### config.mk
export PLATFORM = ihp-sg13g2
export DESIGN_NAME = led_pwm_bank_flat
export DESIGN_NICKNAME = d
export VERILOG_FILES = /design/src/rtl/led_pwm_pkg.sv /design/src/rtl/led_pwm_bank_if.sv /design/src/rtl/led_pwm_channel.sv /design/src/rtl/led_pwm_bank.sv /design/src/flat_wrapper.sv
export SDC_FILE = /design/constraint.sdc
export NUM_CORES = 1
export LEC_CHECK = 0
export BUFFER_PORTS_ARGS = -buffer_cell sg13g2_buf_2
export CORE_AREA = 20 20 248 251
export CTS_CLUSTER_DIAMETER = 40
export DETAILED_ROUTE_END_ITERATION = 8
export DIE_AREA = 0 0 268 271
export GPL_TIMING_DRIVEN = 0
export PLACE_DENSITY = 0.61
export SLEW_MARGIN = 5
export SYNTH_ARGS = -nofsm -noshare
export SYNTH_HDL_FRONTEND = slang
export SYNTH_SLANG_ARGS = --single-unit
### constraint.sdc
create_clock -name clk -period 5.21 [get_ports clk]
set_clock_uncertainty 0.05 [all_clocks]
set_input_delay 0.521 -clock clk [delete_from_list [all_inputs] [get_ports clk]]
set_output_delay 0.521 -clock clk [all_outputs]
set_load 0.005 [all_outputs]
### src/rtl/led_pwm_pkg.sv
// Shared types and sizing helpers for the multi-channel LED PWM bank.
package led_pwm_pkg;

    typedef enum logic [1:0] {
        MODE_OFF     = 2'd0,
        MODE_STEADY  = 2'd1,
        MODE_BLINK   = 2'd2,
        MODE_BREATHE = 2'd3
    } mode_e;

    typedef enum logic {
        BR_RISE = 1'b0,
        BR_FALL = 1'b1
    } brth_dir_e;

    function automatic int period_cyc(input int clk_hz, input int pwm_hz);
        return clk_hz / pwm_hz;
    endfunction

    function automatic int step_cyc(input int clk_hz, input int pwm_hz, input int steps);
        return (clk_hz / pwm_hz) / steps;
    endfunction

    // Duty values run 0..DUTY_STEPS inclusive, so one extra code is needed.
    function automatic int duty_w(input int steps);
        return $clog2(steps + 1);
    endfunction

    function automatic int cnt_w(input int n);
        return (n > 1) ? $clog2(n) : 1;
    endfunction

endpackage

### src/rtl/led_pwm_bank_if.sv
// Configuration write port: one-cycle strobe carrying {channel, mode, duty}.
interface led_pwm_bank_if
    import led_pwm_pkg::*;
#(
    parameter int DUTY_W = 7
);
    logic              wr_en;
    logic [3:0]        wr_chan;
    mode_e             wr_mode;
    logic [DUTY_W-1:0] wr_duty;

    modport master (output wr_en, wr_chan, wr_mode, wr_duty);
    modport slave  (input  wr_en, wr_chan, wr_mode, wr_duty);
endinterface

### src/rtl/led_pwm_channel.sv
// One LED channel: shadow/active config, breathe level tracker, duty compare, output flop.
module led_pwm_channel
    import led_pwm_pkg::*;
#(
    parameter int DUTY_STEPS   = 100,
    parameter int DEFAULT_DUTY = 10,
    parameter int DUTY_W       = 7,
    parameter int PHASE_W      = 7
) (
    input  logic               clk,
    input  logic               rst_n,
    input  logic               wr_i,
    input  mode_e              wr_mode_i,
    input  logic [DUTY_W-1:0]  wr_duty_i,
    input  logic               boundary_i,
    input  logic               blink_on_i,
    input  logic               brth_tick_i,
    input  logic [PHASE_W-1:0] phase_i,
    output logic               led_o
);
    localparam logic [DUTY_W-1:0] STEPS = DUTY_W'(DUTY_STEPS);
    localparam logic [DUTY_W-1:0] DEF   = DUTY_W'(DEFAULT_DUTY);

    mode_e             shd_mode_q, shd_mode_d, act_mode_q, act_mode_d;
    logic [DUTY_W-1:0] shd_duty_q, shd_duty_d, act_duty_q, act_duty_d;
    logic [DUTY_W-1:0] lvl_q, lvl_d, lim, eff_duty;
    brth_dir_e         dir_q, dir_d;
    logic              led_q, led_d;

    always_ff @(posedge clk or negedge rst_n) begin
        if (!rst_n) begin
            shd_mode_q <= MODE_STEADY;
            shd_duty_q <= DEF;
            act_mode_q <= MODE_STEADY;
            act_duty_q <= DEF;
            lvl_q      <= '0;
            dir_q      <= BR_RISE;
            led_q      <= 1'b0;
        end else begin
            shd_mode_q <= shd_mode_d;
            shd_duty_q <= shd_duty_d;
            act_mode_q <= act_mode_d;
            act_duty_q <= act_duty_d;
            lvl_q      <= lvl_d;
            dir_q      <= dir_d;
            led_q      <= led_d;
        end
    end

    always_comb begin
        shd_mode_d = shd_mode_q;
        shd_duty_d = shd_duty_q;
        act_mode_d = act_mode_q;
        act_duty_d = act_duty_q;
        lvl_d      = lvl_q;
        dir_d      = dir_q;
        lim        = '0;
        eff_duty   = '0;
        led_d      = 1'b0;

        if (wr_i) begin
            shd_mode_d = wr_mode_i;
            shd_duty_d = wr_duty_i;
        end

        // The active copy and breathe level only move at a period boundary,
        // using the shadow including any write landing in the same cycle.
        if (boundary_i) begin
            act_mode_d = shd_mode_d;
            act_duty_d = shd_duty_d;
            lim        = (shd_duty_d > STEPS) ? STEPS : shd_duty_d;
            if (act_mode_q != MODE_BREATHE) begin
                lvl_d = '0;
                dir_d = BR_RISE;
            end else if (lvl_q > lim) begin
                lvl_d = lim;
                dir_d = BR_FALL;
            end else if (brth_tick_i) begin
                case (dir_q)
                    BR_RISE: begin
                        if (lvl_q < lim) begin
                            lvl_d = lvl_q + DUTY_W'(1);
                        end else begin
                            dir_d = BR_FALL;
                            if (lvl_q != '0) lvl_d = lvl_q - DUTY_W'(1);
                        end
                    end
                    default: begin
                        if (lvl_q != '0) begin
                            lvl_d = lvl_q - DUTY_W'(1);
                        end else begin
                            dir_d = BR_RISE;
                            if (lim != '0) lvl_d = lvl_q + DUTY_W'(1);
                        end
                    end
                endcase
            end
        end

        case (act_mode_q)
            MODE_OFF:    eff_duty = '0;
            MODE_STEADY: eff_duty = act_duty_q;
            MODE_BLINK:  eff_duty = blink_on_i ? act_duty_q : '0;
            default:     eff_duty = lvl_q;
        endcase
        led_d = (DUTY_W'(phase_i) < eff_duty);
    end

    assign led_o = led_q;

endmodule

### src/rtl/led_pwm_bank.sv
// Multi-channel LED PWM driver: shared timebase, blink/breathe dividers and write decode.
module led_pwm_bank
    import led_pwm_pkg::*;
#(
    parameter int CLK_HZ        = 125_000_000,
    parameter int PWM_HZ        = 1000,
    parameter int NUM_LEDS      = 4,
    parameter int DUTY_STEPS    = 100,
    parameter int DEFAULT_DUTY  = 10,
    parameter int BLINK_PERIODS = 250,
    parameter int BREATHE_DIV   = 2,
    parameter bit ACTIVE_HIGH   = 1'b1
) (
    input  logic                clk,
    input  logic                rst_n,
    led_pwm_bank_if.slave       cfg,
    output logic [NUM_LEDS-1:0] led
);
    localparam int STEP_CYC = step_cyc(CLK_HZ, PWM_HZ, DUTY_STEPS);
    localparam int DUTY_W   = duty_w(DUTY_STEPS);
    localparam int PRE_W    = cnt_w(STEP_CYC);
    localparam int PHASE_W  = cnt_w(DUTY_STEPS);
    localparam int BLK_W    = cnt_w(BLINK_PERIODS);
    localparam int BRW_W    = cnt_w(BREATHE_DIV);

    logic [PRE_W-1:0]   pre_q, pre_d;
    logic [PHASE_W-1:0] phase_q, phase_d;
    logic [BLK_W-1:0]   blk_cnt_q, blk_cnt_d;
    logic [BRW_W-1:0]   brth_cnt_q, brth_cnt_d;
    logic               blink_on_q, blink_on_d;
    logic               pre_wrap, boundary, brth_tick, chan_ok;
    logic [NUM_LEDS-1:0] wr_sel, led_raw;

    assign pre_wrap  = (pre_q == PRE_W'(STEP_CYC - 1));
    assign boundary  = pre_wrap && (phase_q == PHASE_W'(DUTY_STEPS - 1));
    assign brth_tick = boundary && (brth_cnt_q == BRW_W'(BREATHE_DIV - 1));
    assign chan_ok   = cfg.wr_en && ({1'b0, cfg.wr_chan} < 5'(NUM_LEDS));

    always_ff @(posedge clk or negedge rst_n) begin
        if (!rst_n) begin
            pre_q      <= '0;
            phase_q    <= '0;
            blk_cnt_q  <= '0;
            brth_cnt_q <= '0;
            blink_on_q <= 1'b1;
        end else begin
            pre_q      <= pre_d;
            phase_q    <= phase_d;
            blk_cnt_q  <= blk_cnt_d;
            brth_cnt_q <= brth_cnt_d;
            blink_on_q <= blink_on_d;
        end
    end

    always_comb begin
        pre_d      = pre_q + PRE_W'(1);
        phase_d    = phase_q;
        blk_cnt_d  = blk_cnt_q;
        brth_cnt_d = brth_cnt_q;
        blink_on_d = blink_on_q;
        if (pre_wrap) begin
            pre_d   = '0;
            phase_d = (phase_q == PHASE_W'(DUTY_STEPS - 1)) ? '0 : phase_q + PHASE_W'(1);
        end
        if (boundary) begin
            if (blk_cnt_q == BLK_W'(BLINK_PERIODS - 1)) begin
                blk_cnt_d  = '0;
                blink_on_d = ~blink_on_q;
            end else begin
                blk_cnt_d = blk_cnt_q + BLK_W'(1);
            end
            brth_cnt_d = brth_tick ? '0 : brth_cnt_q + BRW_W'(1);
        end
    end

    for (genvar i = 0; i < NUM_LEDS; i++) begin : g_ch
        assign wr_sel[i] = chan_ok && (cfg.wr_chan == 4'(i));

        led_pwm_channel #(
            .DUTY_STEPS   (DUTY_STEPS),
            .DEFAULT_DUTY (DEFAULT_DUTY),
            .DUTY_W       (DUTY_W),
            .PHASE_W      (PHASE_W)
        ) u_ch (
            .clk         (clk),
            .rst_n       (rst_n),
            .wr_i        (wr_sel[i]),
            .wr_mode_i   (cfg.wr_mode),
            .wr_duty_i   (cfg.wr_duty),
            .boundary_i  (boundary),
            .blink_on_i  (blink_on_q),
            .brth_tick_i (brth_tick),
            .phase_i     (phase_q),
            .led_o       (led_raw[i])
        );
    end

    // Polarity is applied after the flop, so an inverted bank resets to all ones.
    assign led = ACTIVE_HIGH ? led_raw : ~led_raw;

endmodule
### src/flat_wrapper.sv
// flat-port wrapper written by rule: the top's interface ports become plain ports
module led_pwm_bank_flat import led_pwm_pkg::*;
#(
    parameter int CLK_HZ        = 125_000_000,
    parameter int PWM_HZ        = 1000,
    parameter int NUM_LEDS      = 4,
    parameter int DUTY_STEPS    = 100,
    parameter int DEFAULT_DUTY  = 10,
    parameter int BLINK_PERIODS = 250,
    parameter int BREATHE_DIV   = 2,
    parameter bit ACTIVE_HIGH   = 1'b1
)
  (clk, rst_n, led, cfg_wr_en, cfg_wr_chan, cfg_wr_mode, cfg_wr_duty);
  led_pwm_bank_if cfg_i ();
  input  logic clk;
  input  logic rst_n;
  output logic [NUM_LEDS-1:0] led;
  input wire logic [$bits(cfg_i.wr_en)-1:0] cfg_wr_en;
  input wire logic [$bits(cfg_i.wr_chan)-1:0] cfg_wr_chan;
  input wire logic [$bits(cfg_i.wr_mode)-1:0] cfg_wr_mode;
  input wire logic [$bits(cfg_i.wr_duty)-1:0] cfg_wr_duty;
  assign cfg_i.wr_en = cfg_wr_en;
  assign cfg_i.wr_chan = cfg_wr_chan;
  assign cfg_i.wr_mode = cfg_wr_mode;
  assign cfg_i.wr_duty = cfg_wr_duty;
  led_pwm_bank #(.CLK_HZ(CLK_HZ), .PWM_HZ(PWM_HZ), .NUM_LEDS(NUM_LEDS), .DUTY_STEPS(DUTY_STEPS), .DEFAULT_DUTY(DEFAULT_DUTY), .BLINK_PERIODS(BLINK_PERIODS), .BREATHE_DIV(BREATHE_DIV), .ACTIVE_HIGH(ACTIVE_HIGH)) u_core (.clk(clk), .rst_n(rst_n), .cfg(cfg_i), .led(led));
endmodule
Yosys cells after proc, flatten, opt, wreduce, memory -nomap -nowiden --
Index checks and enable logic that the tools add are counted.
Word-level totals: flip-flop bits (word level) 136, input bits 16
Operators by class: add/sub/neg operators 12, $lt $le $gt $ge 17, equality and inequality tests 22, muxes and demuxes 80, bitwise logic cells 1, reduce and logical (&&, ||, !) cells 37
Operators by type and width (number):
- two-way mux 7 bit | 45
- case mux 7 bit (3 select lines) | 4
- < comparator 7 bit | 8
- nonzero test 7 bit | 8
- adder 7 x 1 -> 7 bit, second input constant | 5
- > comparator 7 bit | 4
- > comparator 7 bit, second input constant | 4
- subtractor 7 x 1 -> 7 bit, second input constant | 4
- two-way mux 1 bit | 25
- inequality test 5 x 1 -> 1 bit, second input constant | 4
- nonzero test 5 bit | 4
- AND reduction 4 bit | 4
- nonzero test 3 bit | 4
- adder 11 x 1 -> 11 bit, second input constant | 1
- == test 11 bit, second input constant | 1
- two-way mux 11 bit | 1
- AND reduction 2 bit | 5
- adder 8 x 1 -> 8 bit, second input constant | 1
- == test 2 x 1 -> 1 bit, second input constant | 4
- == test 2 bit, second input constant | 4
- == test 4 x 2 -> 1 bit, second input constant | 2
- == test 8 bit, second input constant | 1
- logical NOT 2 bit | 4
- two-way mux 2 bit | 4
- other kinds (9) | 18

Logic depth before layout (Yosys ltp) --
Gate-level depths: netlist (run 1).
depth after elaboration 13, mapped depth 18, gate-level depth less buffers 11

Modules after synthesis --
A second synthesis (run 1) with hierarchy kept.
Second synthesis, totals: cells, all modules 1189, area total of the unflattened synthesis 17884.0 µm²
By module, submodules not included:
- led_pwm_channel (u_core.g_ch[0].u_ch ...) | times used 3, cells each 259, area an instance 3815.1 µm², sequential area each 1322.7 µm²
- led_pwm_channel (u_core.g_ch[3].u_ch) | times used 1, cells each 271, area an instance 3914.8 µm², sequential area each 1322.7 µm²
- led_pwm_bank | times used 1, cells each 141, area an instance 2523.8 µm², sequential area each 1371.7 µm²

Worst setup path before layout (run 1) --
OpenSTA, ideal clock, no wires.
kind in2reg, start point input port cfg_wr_chan[3], end point register u_core.g_ch[3].u_ch.lvl_q[6], setup time 0.119 ns, arrival 2.211 ns, data required time 5.041 ns, path slack 2.831 ns, cell stages on the path 15, buffers on the path 4, path through nor2_2 > nand4_1 > buf_4 > mux2_1 > buf_4 > a221oi_1 > a221oi_1 > and2_1 > buf_1 > or2_1 > buf_8 > mux2_1 > a221oi_1 > nor4_2 > a21o_1
On the way: word-level cells in the longest chain between the ends 12, elaborated cells between the ends (all ways) 19, classes of those cells order compare: 4; eq/ne: 2; mux: 7; reduce/logical: 6
RTL lines:
- start, declared | line flat_wrapper.sv:19 | input wire logic [$bits(cfg_i.wr_chan)-1:0] cfg_wr_chan;
- < comparator 4 x 3 -> 1 bit | line led_pwm_bank.sv:37 | assign chan_ok = cfg.wr_en && ({1'b0, cfg.wr_chan} < 5'(NUM_LEDS));
- logical AND 1 bit | line led_pwm_bank.sv:37
- logical AND 1 bit (*) | line led_pwm_bank.sv:77 | assign wr_sel[i] = chan_ok && (cfg.wr_chan == 4'(i));
- two-way mux 7 bit (*) | line led_pwm_channel.sv:61 | if (wr_i) begin
- via u_core.g_ch[3].u_ch.shd_duty_d[6] | line led_pwm_channel.sv:25 | logic [DUTY_W-1:0] shd_duty_q, shd_duty_d, act_duty_q, act_duty_d;
- > comparator 7 bit | line led_pwm_channel.sv:71 | lim = (shd_duty_d > STEPS) ? STEPS : shd_duty_d;
- two-way mux 7 bit (*) | line led_pwm_channel.sv:71
- < comparator 7 bit | line led_pwm_channel.sv:81 | if (lvl_q < lim) begin
- two-way mux 7 bit | line led_pwm_channel.sv:81
- two-way mux 7 bit | line led_pwm_channel.sv:79 | case (dir_q)
- two-way mux 7 bit | line led_pwm_channel.sv:78 | end else if (brth_tick_i) begin
- two-way mux 7 bit | line led_pwm_channel.sv:75 | end else if (lvl_q > lim) begin
- two-way mux 7 bit | line led_pwm_channel.sv:72 | if (act_mode_q != MODE_BREATHE) begin
- end signal, assigned | line led_pwm_channel.sv:44 | lvl_q <= lvl_d;
- end, declared | line led_pwm_channel.sv:26 | logic [DUTY_W-1:0] lvl_q, lvl_d, lim, eff_duty;
The timed path passes the listed nets; every way through them passes the cells marked *. The select of a mux whose other input is x is not followed. A chain may end at the register's enable or synchronous reset.

Final worst setup path (run 1) --
start point input port cfg_wr_en, end point register u_core.g_ch[1].u_ch.lvl_q[1]
On the way: word-level cells in the longest chain between the ends 11, elaborated cells between the ends (all ways) 17, classes of those cells order compare: 3; eq/ne: 1; mux: 7; reduce/logical: 6
RTL lines:
- start, declared | line flat_wrapper.sv:18 | input wire logic [$bits(cfg_i.wr_en)-1:0] cfg_wr_en;
- logical AND 1 bit (*) | line led_pwm_bank.sv:37
- logical AND 1 bit (*) | line led_pwm_bank.sv:77
- two-way mux 7 bit (*) | line led_pwm_channel.sv:61
- > comparator 7 bit | line led_pwm_channel.sv:71
- two-way mux 7 bit (*) | line led_pwm_channel.sv:71
- < comparator 7 bit | line led_pwm_channel.sv:81
- two-way mux 7 bit | line led_pwm_channel.sv:81
- two-way mux 7 bit | line led_pwm_channel.sv:79
- two-way mux 7 bit | line led_pwm_channel.sv:78
- two-way mux 7 bit | line led_pwm_channel.sv:75
- two-way mux 7 bit | line led_pwm_channel.sv:72
- end signal, assigned | line led_pwm_channel.sv:44
- end, declared | line led_pwm_channel.sv:26
Mark *: on every way between the ends. The rest lies on a longest branch, timed or not. The select of a mux whose other input is x is not followed.

==> flow_summary.ini, run 1 <==
[worst_setup_path]
r2r_slack_ns = 2.34
crit_end = u_core.g_ch[1].u_ch.lvl_q[1]$_DFFE_PN0P_
worstSetupStartpoint = cfg_wr_en
criticalPathCategory = primary input to flip-flop
cp.buffers_inverters = 11
cp_cell_sequence = buf_2 > nor2b_2 > nand3_1 > buf_2 > buf_4 > buf_1 > buf_4 > buf_1 > a21oi_2 > a221oi_1 > a21oi_2 > buf_1 > nand3_1 > buf_4 > buf_1 > a22oi_1 > o21ai_1 > buf_2 > buf_1 > nor3_1 > a21o_1
critPathTopFamily = buffers and inverters
cp_max_fo = 8
crit_path_frequent_cell = buf_1
cpPeakStageDelay_ns = 0.22
worstRegToRegCells = 13
r2r_end = u_core.g_ch[3].u_ch.act_duty_q[3]$_DFFE_PN1P_
arrival_ns = 3.27
worstSetupPathDepth = 21
worstSetupEndpointType = flip-flop
worst_setup_path_start_kind = primary input
r2r-start = u_core.pre_q[6]$_DFF_PN0_
cpMaxStageDelayCell = buf_1
cp_data_required_time_ns = 5.42

[sta]
drv_slew = 0
fmax_mhz = 327
slew_headroom_pct = 78.9
setup_ws_ns = 2.15
setup_tns_ns = 0
setup_viol_count_final = 0
final.min_clock_period_ns = 3.06
rsz0062_at_grt = no
drv_fanout = 1
hold_viol = 0
post-route-period-util_pct = 58.7
worst_pin_slew_ns = 0.528

[logic_synthesis]
synth_seq_area_share_pct = 35.2
yosysWarnings = 1
synth_cell_type_count = 39
syn_inst = 1335
syn_area_per_cell_um2 = 14.2
synth_xor_area_share_pct = 2.99
syn-cell-area_mm2 = 0.0189
syn-num-nets = 1351
synth_simple_gate_area_share_pct = 26.2
synth_mux_area_share_pct = 9.80
synth_comb_area_leader = simple AND/OR/NAND/NOR gates
synth-seq-cells = 136
synth_compound_area_share_pct = 17.6
synth_area_leaders = dfrbpq_1 35%, mux2_1 9.7%, o21ai_1 6.0%
synth_top_area_share_pct = 35.2
synth_top_area_cell = dfrbpq_1

[job]
drv_cap = 0

[cells_and_area]
drive_gt1_share_pct = 8.78
diodes = 0
utilization_pct = 41.3
final_common_cell = buf_1
synthToLayoutAreaGrowth_pct = 12.6
nets = 1513
final_cell_mix = 179 x buf_1, 136 x dfrbpq_1, 126 x o21ai_1, 115 x nor2_1, 102 x nand2_1
fillers = 3274
fin_area_mm2 = 0.0213

[run_status]
violations = fanout limit
status = complete, but fails checks

[place]
place.gp.congestion = 0.460
placed_cell_area_mm2 = 0.0197
preCtsSetupSlack_ns = 1.85
dp_hpwl_um = 34800
port_buffers = 13

[routing]
drt-wirelength-per-cell_um = 30.7
totalWireLength_um = 46100
drc = 0
viasPerCell = 6.92
vias = 10400
antenna_left = 0
drt_first_pass_iters = 4
initialDrtViolationCount = 628

[die]
die_x_um = 268
initial_core_util_pct = 36.6
die_h_um = 271
core_area_mm2 = 0.0516
rows = 60
taps = 0
ios = 20
dieArea_mm2 = 0.0726

[clocking]
cts_setup_buffers = 0
hold_buffers = 0
cts_tree = built
clockBufferDepth = 3
cts_resized = 0
clock_latency_ns = 0.37
cts-htree-levels = 5
cts_buffers = 49
clock_sinks = 136
clk_pin_slew_ns = 0.03
clock-root-buffer = buf_8

[global_route]
grt_util_all_layers_pct = 8.34
grt-ovfl-total = 0
grt_max_degree = 17
grt_first_pass_wirelength_um = 70700
grt_pass1_vias = 10300
antenna_found_initial = 0

[power]
vdd_drop_max_v = 0.00611
power_density_mw_per_mm2 = 157
p_leak_nw = 2000

[worst_hold_path]
hold_path_class = flip-flop to flip-flop
hold_start = u_core.g_ch[3].u_ch.shd_mode_q[0]$_DFF_PN1_
==> power breakdown <==
part | switching (mW) | internal, mW
clock network | 0.399 | 0.914
registers | 0.0302 | 1.47
logic | 0.307 | 0.226
total | 0.735 | 2.61
==> final cells by class <==
class	instances	area, um2	area share, %
plain buffers	124	1220	5.74
multi-input cells	1014	10700	50.2
flip-flops and latches	136	6660	31.3
clock buffers	49	1500	7.07
clock inverters	8	43.5	0.205
inverters	61	337	1.59
repair buffers	111	829	3.90
==> per-stage QoR <==
stage / hold slack [ns] / cells / power (mW)
6_report: 0.244 / 1503 / 3.35
3_3_place_gp: 0.235 / 1348 / 2.02
4_1_cts: 0.245 / 1503 / 3.34
5_1_grt: 0.266 / 1503 / 3.46
3_5_place_dp: 0.238 / 1446 / 2.03
2_1_floorplan: 0.220 / 1335 / 1.89
==> how the worst min path moves through the flow <==
stage	to	slack, ns	cells after the start
2_1_floorplan	u_core.pre_q[4]$_DFF_PN0_	0.22	1
3_3_place_gp	u_core.g_ch[1].u_ch.shd_mode_q[0]$_DFF_PN1_	0.23	2
3_5_place_dp	u_core.g_ch[3].u_ch.shd_mode_q[0]$_DFF_PN1_	0.24	2
4_1_cts	u_core.g_ch[3].u_ch.shd_mode_q[0]$_DFF_PN1_	0.24	2
5_1_grt	u_core.g_ch[0].u_ch.shd_duty_q[3]$_DFF_PN1_	0.27	2
6_report	u_core.g_ch[3].u_ch.shd_mode_q[0]$_DFF_PN1_	0.24	2
==> tightest hold or removal path, cell delays in order, from the launching register on <==
cell	delay, ns
dfrbpq_1	0.16
nand2_1	0.03
o21ai_1	0.06
==> logic make-up (layout without fill, tap and decap cells) <==
logic type / Yosys count / count (layout)
xor+xnor: 39 / 39
flops: 136 / 136
simple gates: 547 / 547
mux: 102 / 102
compound gates: 326 / 326
buf+inv: 185 / 353
==> state kept, by name, summed over array words and instances, names as in the netlist, 4 cells and up <==
signal,count
u_core.phase_q,7
u_core.g_ch.u_ch.shd_mode_q,8
u_core.g_ch.u_ch.led_o,4
u_core.g_ch.u_ch.act_mode_q,8
u_core.g_ch.u_ch.dir_q,4
u_core.pre_q,11
u_core.g_ch.u_ch.shd_duty_q,28
u_core.g_ch.u_ch.act_duty_q,28
u_core.blk_cnt_q,8
u_core.g_ch.u_ch.lvl_q,28
==> Yosys cell counts <==
| master | instances |
|---|---|
| nand3_1 | 53 |
| buf_2 | 19 |
| dfrbpq_1 | 136 |
| buf_4 | 14 |
| a21o_1 | 33 |
| and2_1 | 28 |
| and3_1 | 12 |
| nor2_2 | 4 |
| xor2_1 | 13 |
| xnor2_1 | 26 |
| nand4_1 | 24 |
| nor2_1 | 115 |
| and4_1 | 8 |
| inv_1 | 60 |
| nor4_1 | 22 |
| and3_2 | 2 |
| or2_1 | 22 |
| nand3b_1 | 10 |
| a221oi_1 | 28 |
| nand2b_1 | 37 |
| buf_8 | 9 |
| nor2b_2 | 1 |
| inv_4 | 1 |
| a21oi_2 | 5 |
| mux2_2 | 1 |
| a22oi_1 | 36 |
| nand2_2 | 2 |
| buf_16 | 1 |
| mux2_1 | 101 |
| nand2_1 | 102 |
| a21oi_1 | 98 |
| o21ai_1 | 126 |
| or4_1 | 6 |
| nor3_2 | 8 |
| or3_1 | 6 |
| nor3_1 | 50 |
| nor4_2 | 3 |
| buf_1 | 81 |
| nor2b_1 | 32 |
==> per-layer routing <==
layer	part of all wire, %	wire length, um	GRT usage, %
Metal5	0.043	20	0
Metal3	45	20900	13.3
Metal4	4.8	2200	0.293
Metal2	50	22900	20.6
Note: power is estimated with default switching activity, not from simulation.
==> inputs of run 2 (changes only) <==
--- a/config.mk
+++ b/config.mk
@@ -11,7 +11,7 @@
 export DETAILED_ROUTE_END_ITERATION = 8
 export DIE_AREA = 0 0 268 271
 export GPL_TIMING_DRIVEN = 0
-export PLACE_DENSITY = 0.61
+export PLACE_DENSITY = 0.63
 export SLEW_MARGIN = 5
 export SYNTH_ARGS = -nofsm -noshare
 export SYNTH_HDL_FRONTEND = slang
==> constraint.sdc (replaced) <==
create_clock -name clk -period 2.55 [get_ports clk]
set_clock_uncertainty 0.05 [all_clocks]
set_input_delay 0.255 -clock clk [delete_from_list [all_inputs] [get_ports clk]]
set_output_delay 0.255 -clock clk [all_outputs]
set_load 0.005 [all_outputs]
==> flow_summary.ini, run 2 (synthesized netlist as in run 1, its figures left out) <==
[power]
power_density_mw_per_mm2 = 319
seqPwrFrac_pct = 44.8
power_mw = 6.86
p_leak_nw = 2000
swShare_pct = 22.0
switching_power_mw = 1.51
vdd_drop_max_v = 0.00701
pwr-share-comb_pct = 16.0
clockPowerShare_pct = 39.2
intPower_mw = 5.35

[clocking]
clock_sinks = 136
clock-root-buffer = buf_8
cts_buffers = 49
cts_tree = built
clk_pin_slew_ns = 0.03
cts-htree-levels = 5
clock_latency_ns = 0.38
clockBufferDepth = 3

[cells_and_area]
reg_top3 = u_core.g_ch.u_ch.act_duty_q: 28 flops, u_core.g_ch.u_ch.lvl_q: 28 flops, u_core.g_ch.u_ch.shd_duty_q: 28 flops
fillers = 3216
diodes = 0
fin_cells = 1521
final_cell_mix = 169 x buf_1, 136 x dfrbpq_1, 126 x o21ai_1, 115 x nor2_1, 101 x nand2_1
final_common_cell = buf_1
nets = 1531
utilization_pct = 41.7
fin_area_mm2 = 0.0215
synthToLayoutAreaGrowth_pct = 13.8
drive_gt1_share_pct = 10.8

[job]
drv_cap = 0

[global_route]
grt_pass1_vias = 10100
grt.busiest_layer = Metal2
grt_use_metal4_pct = 0.0956
antenna_found_initial = 0
metal2_usage_pct = 20.8
grt-ovfl-total = 0
grt_util_all_layers_pct = 8.24
grt_first_pass_wirelength_um = 70600
grt_util_metal3_pct = 12.9
grt_max_degree = 17

[worst_setup_path]
arrival_ns = 2.68
worstSetupEndpointType = flip-flop
r2r-start = u_core.g_ch[0].u_ch.lvl_q[1]$_DFFE_PN0P_
r2r_end = u_core.g_ch[0].u_ch.lvl_q[5]$_DFFE_PN0P_
cp_data_required_time_ns = 2.75
r2r_slack_ns = 0.16
worstRegToRegCells = 18
cp_max_fo = 8
criticalPathCategory = primary input to flip-flop
worst_setup_path_start_kind = primary input

[place]
preCtsSetupSlack_ns = -0.778
place.gp.congestion = 0.466
placed_cell_area_mm2 = 0.0197
port_buffers = 13
dp_cells = 1446
dp_hpwl_um = 34400

[sta]
drv_slew = 0
setup_ws_ns = 0.0706
slew_headroom_pct = 79.1
setup_tns_ns = 0
setup_viol_count_final = 0
final.min_clock_period_ns = 2.48
post-route-period-util_pct = 97.2
rsz0062_at_grt = yes
drv_fanout = 1
timing.hold.ws_ns = 0.0322
fmax_mhz = 403
hold_viol = 0
worst_pin_slew_ns = 0.524

[routing]
antenna_left = 0
totalWireLength_um = 45800
drc = 0
drt-wirelength-per-cell_um = 30.1
viasPerCell = 6.86
drt_first_pass_iters = 4
vias = 10400
initialDrtViolationCount = 669

[die]
dieArea_mm2 = 0.0726
die_x_um = 268
taps = 0
rows = 60
core_area_mm2 = 0.0516
die_h_um = 271
initial_core_util_pct = 36.6
ios = 20

[worst_hold_path]
min_path_cells = 2
whs_endpoint = u_core.g_ch[2].u_ch.shd_duty_q[3]$_DFF_PN1_
hold_path_class = primary input to flip-flop
hold_start = cfg_wr_duty[3]

[run_status]
status = complete, but fails checks
violations = fanout limit
## run 2: cell types whose count changed in the layout (fill, tap and decap cells not counted), sizes merged
cell	before	now
buf	284	300
dlygate4sd3	0	2
## run 2: worst max-delay path by stage
stage | from | to | slack (ns) | depth (start not counted)
floorplan | cfg_wr_chan[3] | u_core.g_ch[3].u_ch.lvl_q[6]$_DFFE_PN0P_ | 0.44 | 15
global placement | cfg_wr_duty[2] | u_core.g_ch[0].u_ch.lvl_q[4]$_DFFE_PN0P_ | -0.11 | 16
detailed placement | cfg_wr_duty[4] | u_core.g_ch[2].u_ch.lvl_q[5]$_DFFE_PN0P_ | -0.78 | 19
CTS | u_core.g_ch[2].u_ch.lvl_q[4]$_DFFE_PN0P_ | u_core.g_ch[2].u_ch.lvl_q[5]$_DFFE_PN0P_ | 0.007 | 19
global route | cfg_wr_duty[4] | u_core.g_ch[0].u_ch.lvl_q[5]$_DFFE_PN0P_ | -0.09 | 19
finish | cfg_wr_duty[4] | u_core.g_ch[0].u_ch.lvl_q[4]$_DFFE_PN0P_ | 0.07 | 20
## run 2: what timing repair did
action,4_1_cts,5_1_grt
setup buffers,6,12
setup endpoints to repair,40,47
pin swaps,3,6
resized for setup,14,19
hold endpoints to repair,1,1
hold buffers,1,1
## run 2: metal layers
metal | wire, um | share of wire (%)
Metal3 | 20300 | 44
Metal2 | 22800 | 50
Metal5 | 28 | 0.061
Metal4 | 2650 | 5.8
## run 2: power groups by stage
stage | sequential [mW] | clock [mW] | combinational, mW
finish | 3.07 | 2.69 | 1.10
CTS | 3.07 | 2.70 | 1.07
global placement | 3.10 | 0 | 1.01
detailed placement | 3.09 | 0 | 1.06
floorplan | 3.07 | 0 | 0.788
global route | 3.08 | 2.83 | 1.21
## run 2: layout make-up
type	count	area, um2	area share [%]
inverter	61	339	1.58
buffer	122	1210	5.61
timing repair buffer	131	1050	4.90
clock inverter	8	43.5	0.202
sequential	136	6660	31.0
clock buffer	49	1500	6.99
multi-input combinational	1014	10700	49.8
## run 2: critical path, cell delays in order
cell	delay, ns
buf_8	0.05
buf_2	0.16
nor3_2	0.09
buf_2	0.12
o21ai_1	0.18
buf_1	0.20
buf_1	0.17
or2_1	0.11
o21ai_1	0.07
a221oi_1	0.18
or4_1	0.16
buf_8	0.08
and3_2	0.15
buf_8	0.08
o21ai_1	0.06
buf_2	0.10
or3_1	0.16
buf_8	0.09
a21o_1	0.11
o21ai_1	0.09
==> inputs of run 3 (changes only) <==
--- a/config.mk
+++ b/config.mk
@@ -11,7 +11,7 @@
 export DETAILED_ROUTE_END_ITERATION = 8
 export DIE_AREA = 0 0 268 271
 export GPL_TIMING_DRIVEN = 0
-export PLACE_DENSITY = 0.63
+export PLACE_DENSITY = 0.61
 export SLEW_MARGIN = 5
 export SYNTH_ARGS = -nofsm -noshare
 export SYNTH_HDL_FRONTEND = slang
==> constraint.sdc (replaced) <==
create_clock -name clk -period 3 [get_ports clk]
set_clock_uncertainty 0.05 [all_clocks]
set_input_delay 0.3 -clock clk [delete_from_list [all_inputs] [get_ports clk]]
set_output_delay 0.3 -clock clk [all_outputs]
set_load 0.005 [all_outputs]
==> flow_summary.ini, run 3 (synthesized netlist as in run 1, its figures left out) <==
[clocking]
cts-htree-levels = 5
clock_latency_ns = 0.37
clock-root-buffer = buf_8
clk_pin_slew_ns = 0.03
clockBufferDepth = 3
cts_tree = built
cts_buffers = 49
hold_buffers = 0
clock_sinks = 136

[power]
seqPwrFrac_pct = 44.9
vdd_drop_max_v = 0.0106
intPower_mw = 4.54
p_leak_nw = 2000
swShare_pct = 21.9
pwr-share-comb_pct = 15.9
clockPowerShare_pct = 39.2
switching_power_mw = 1.27
power_density_mw_per_mm2 = 273

[sta]
timing.hold.ws_ns = 0.0839
drv_fanout = 1
rsz0062_at_grt = no
post-route-period-util_pct = 94.6
hold_viol = 0
final.min_clock_period_ns = 2.84
fmax_mhz = 352
setup_viol_count_final = 0
worst_pin_slew_ns = 0.521
drv_slew = 0
slew_headroom_pct = 79.2

[cells_and_area]
drive_gt1_share_pct = 8.92
final_common_cell = buf_1
diodes = 0
utilization_pct = 41.3
synthToLayoutAreaGrowth_pct = 12.6
fin_cells = 1503
fillers = 3276
reg_top3 = u_core.g_ch.u_ch.act_duty_q: 28 flops, u_core.g_ch.u_ch.lvl_q: 28 flops, u_core.g_ch.u_ch.shd_duty_q: 28 flops
final_cell_mix = 177 x buf_1, 136 x dfrbpq_1, 126 x o21ai_1, 115 x nor2_1, 102 x nand2_1
nets = 1513

[worst_hold_path]
hold_path_class = primary input to flip-flop
whs_endpoint = u_core.g_ch[0].u_ch.shd_duty_q[3]$_DFF_PN1_
min_path_cells = 2
hold_start = cfg_wr_duty[3]

[worst_setup_path]
r2r_end = u_core.g_ch[3].u_ch.act_duty_q[3]$_DFFE_PN1P_
criticalPathCategory = primary input to flip-flop
worst_setup_path_start_kind = primary input
worstRegToRegCells = 13
cp_data_required_time_ns = 3.20
r2r_slack_ns = 0.28
r2r-start = u_core.pre_q[6]$_DFF_PN0_
cp_max_fo = 8
worstSetupEndpointType = flip-flop
arrival_ns = 3.04

[place]
dp_cells = 1446
place.gp.congestion = 0.460
port_buffers = 13
dp_hpwl_um = 34800

[run_status]
status = complete, but fails checks
violations = fanout limit

[die]
die_x_um = 268
dieArea_mm2 = 0.0726
core_area_mm2 = 0.0516
ios = 20
taps = 0
initial_core_util_pct = 36.6
rows = 60
die_h_um = 271

[routing]
antenna_left = 0
drt_first_pass_iters = 4
drc = 0
initialDrtViolationCount = 540
drt-wirelength-per-cell_um = 30.7
vias = 10400
viasPerCell = 6.93
totalWireLength_um = 46100

[global_route]
grt_pass1_vias = 10300
grt_util_all_layers_pct = 8.34
grt_max_degree = 17
antenna_found_initial = 0
grt_first_pass_wirelength_um = 70700
grt-ovfl-total = 0

[job]
drv_cap = 0
## run 3: cell types whose count changed in the layout (fill, tap and decap cells not counted), sizes merged
cell,change
buf,-16
dlygate4sd3,-2
## run 3: power groups by stage
stage / clock network (mW) / logic [mW] / registers, mW
finish: 2.28 / 0.925 / 2.61
global route: 2.38 / 1.02 / 2.62
CTS: 2.28 / 0.913 / 2.61
detailed placement: 0 / 0.905 / 2.63
global placement: 0 / 0.867 / 2.64
floorplan: 0 / 0.670 / 2.61
## run 3: worst max path at each step
stage / startpoint / endpoint / depth (start not counted)
2_1_floorplan: cfg_wr_chan[3] / u_core.g_ch[3].u_ch.lvl_q[6]$_DFFE_PN0P_ / 15
3_3_place_gp: cfg_wr_duty[3] / u_core.g_ch[0].u_ch.lvl_q[3]$_DFFE_PN0P_ / 16
3_5_place_dp: cfg_wr_en / u_core.g_ch[1].u_ch.lvl_q[1]$_DFFE_PN0P_ / 21
4_1_cts: u_core.pre_q[6]$_DFF_PN0_ / u_core.g_ch[3].u_ch.act_duty_q[3]$_DFFE_PN1P_ / 13
5_1_grt: cfg_wr_chan[3] / u_core.g_ch[2].u_ch.lvl_q[5]$_DFFE_PN0P_ / 21
6_report: cfg_wr_en / u_core.g_ch[1].u_ch.lvl_q[1]$_DFFE_PN0P_ / 21
## run 3: critical path, stage by stage
cell and delay [ns]:
buf_2 0.08, nor2b_2 0.09, nand3_1 0.04, buf_2 0.11
buf_4 0.11, buf_1 0.21, buf_4 0.18, buf_1 0.22
a21oi_2 0.19, a221oi_1 0.18, a21oi_2 0.07, buf_1 0.15
nand3_1 0.07, buf_4 0.10, buf_1 0.19, a22oi_1 0.16
o21ai_1 0.11, buf_2 0.10, buf_1 0.18, nor3_1 0.08
a21o_1 0.11
## run 3: cell type report
| type | instances | area (um2) | share of cell area, % |
|---|---|---|---|
| timing repair buffer | 111 | 833 | 3.91 |
| inverter | 61 | 337 | 1.59 |
| buffer | 124 | 1220 | 5.74 |
| clock buffer | 49 | 1500 | 7.06 |
| sequential | 136 | 6660 | 31.3 |
| multi-input combinational | 1014 | 10700 | 50.2 |
| clock inverter | 8 | 43.5 | 0.205 |
## run 3: what timing repair did
| item | 4_1_cts | 5_1_grt |
|---|---|---|
| gates resized for setup | 0 | 2 |
| setup buffers | 0 | 0 |
| endpoints found under the setup margin | 0 | 9 |
## run 3: per-layer routing
metal / track usage (%) / up-vias / wire [um]
Metal1: - / 5127 / -
Metal5: 0 / - / 37
Metal3: 13.3 / 374 / 20800
Metal4: 0.293 / 4 / 2670
Metal2: 20.6 / 4913 / 22600
## run 3: through the flow
| step | setup WS (ns) | power [mW] | setup TNS [ns] | cell area, um2 |
|---|---|---|---|---|
| final | 0.161 | 5.81 | 0 | 21300 |
| after global routing | 0.0268 | 6.01 | 0 | 21300 |
| after CTS | 0.116 | 5.80 | 0 | 21300 |
| after detailed placement | -0.135 | 3.53 | -0.876 | 19700 |
| after global placement | 0.287 | 3.50 | 0 | 19000 |
| after floorplan | 0.842 | 3.28 | 0 | 18900 |
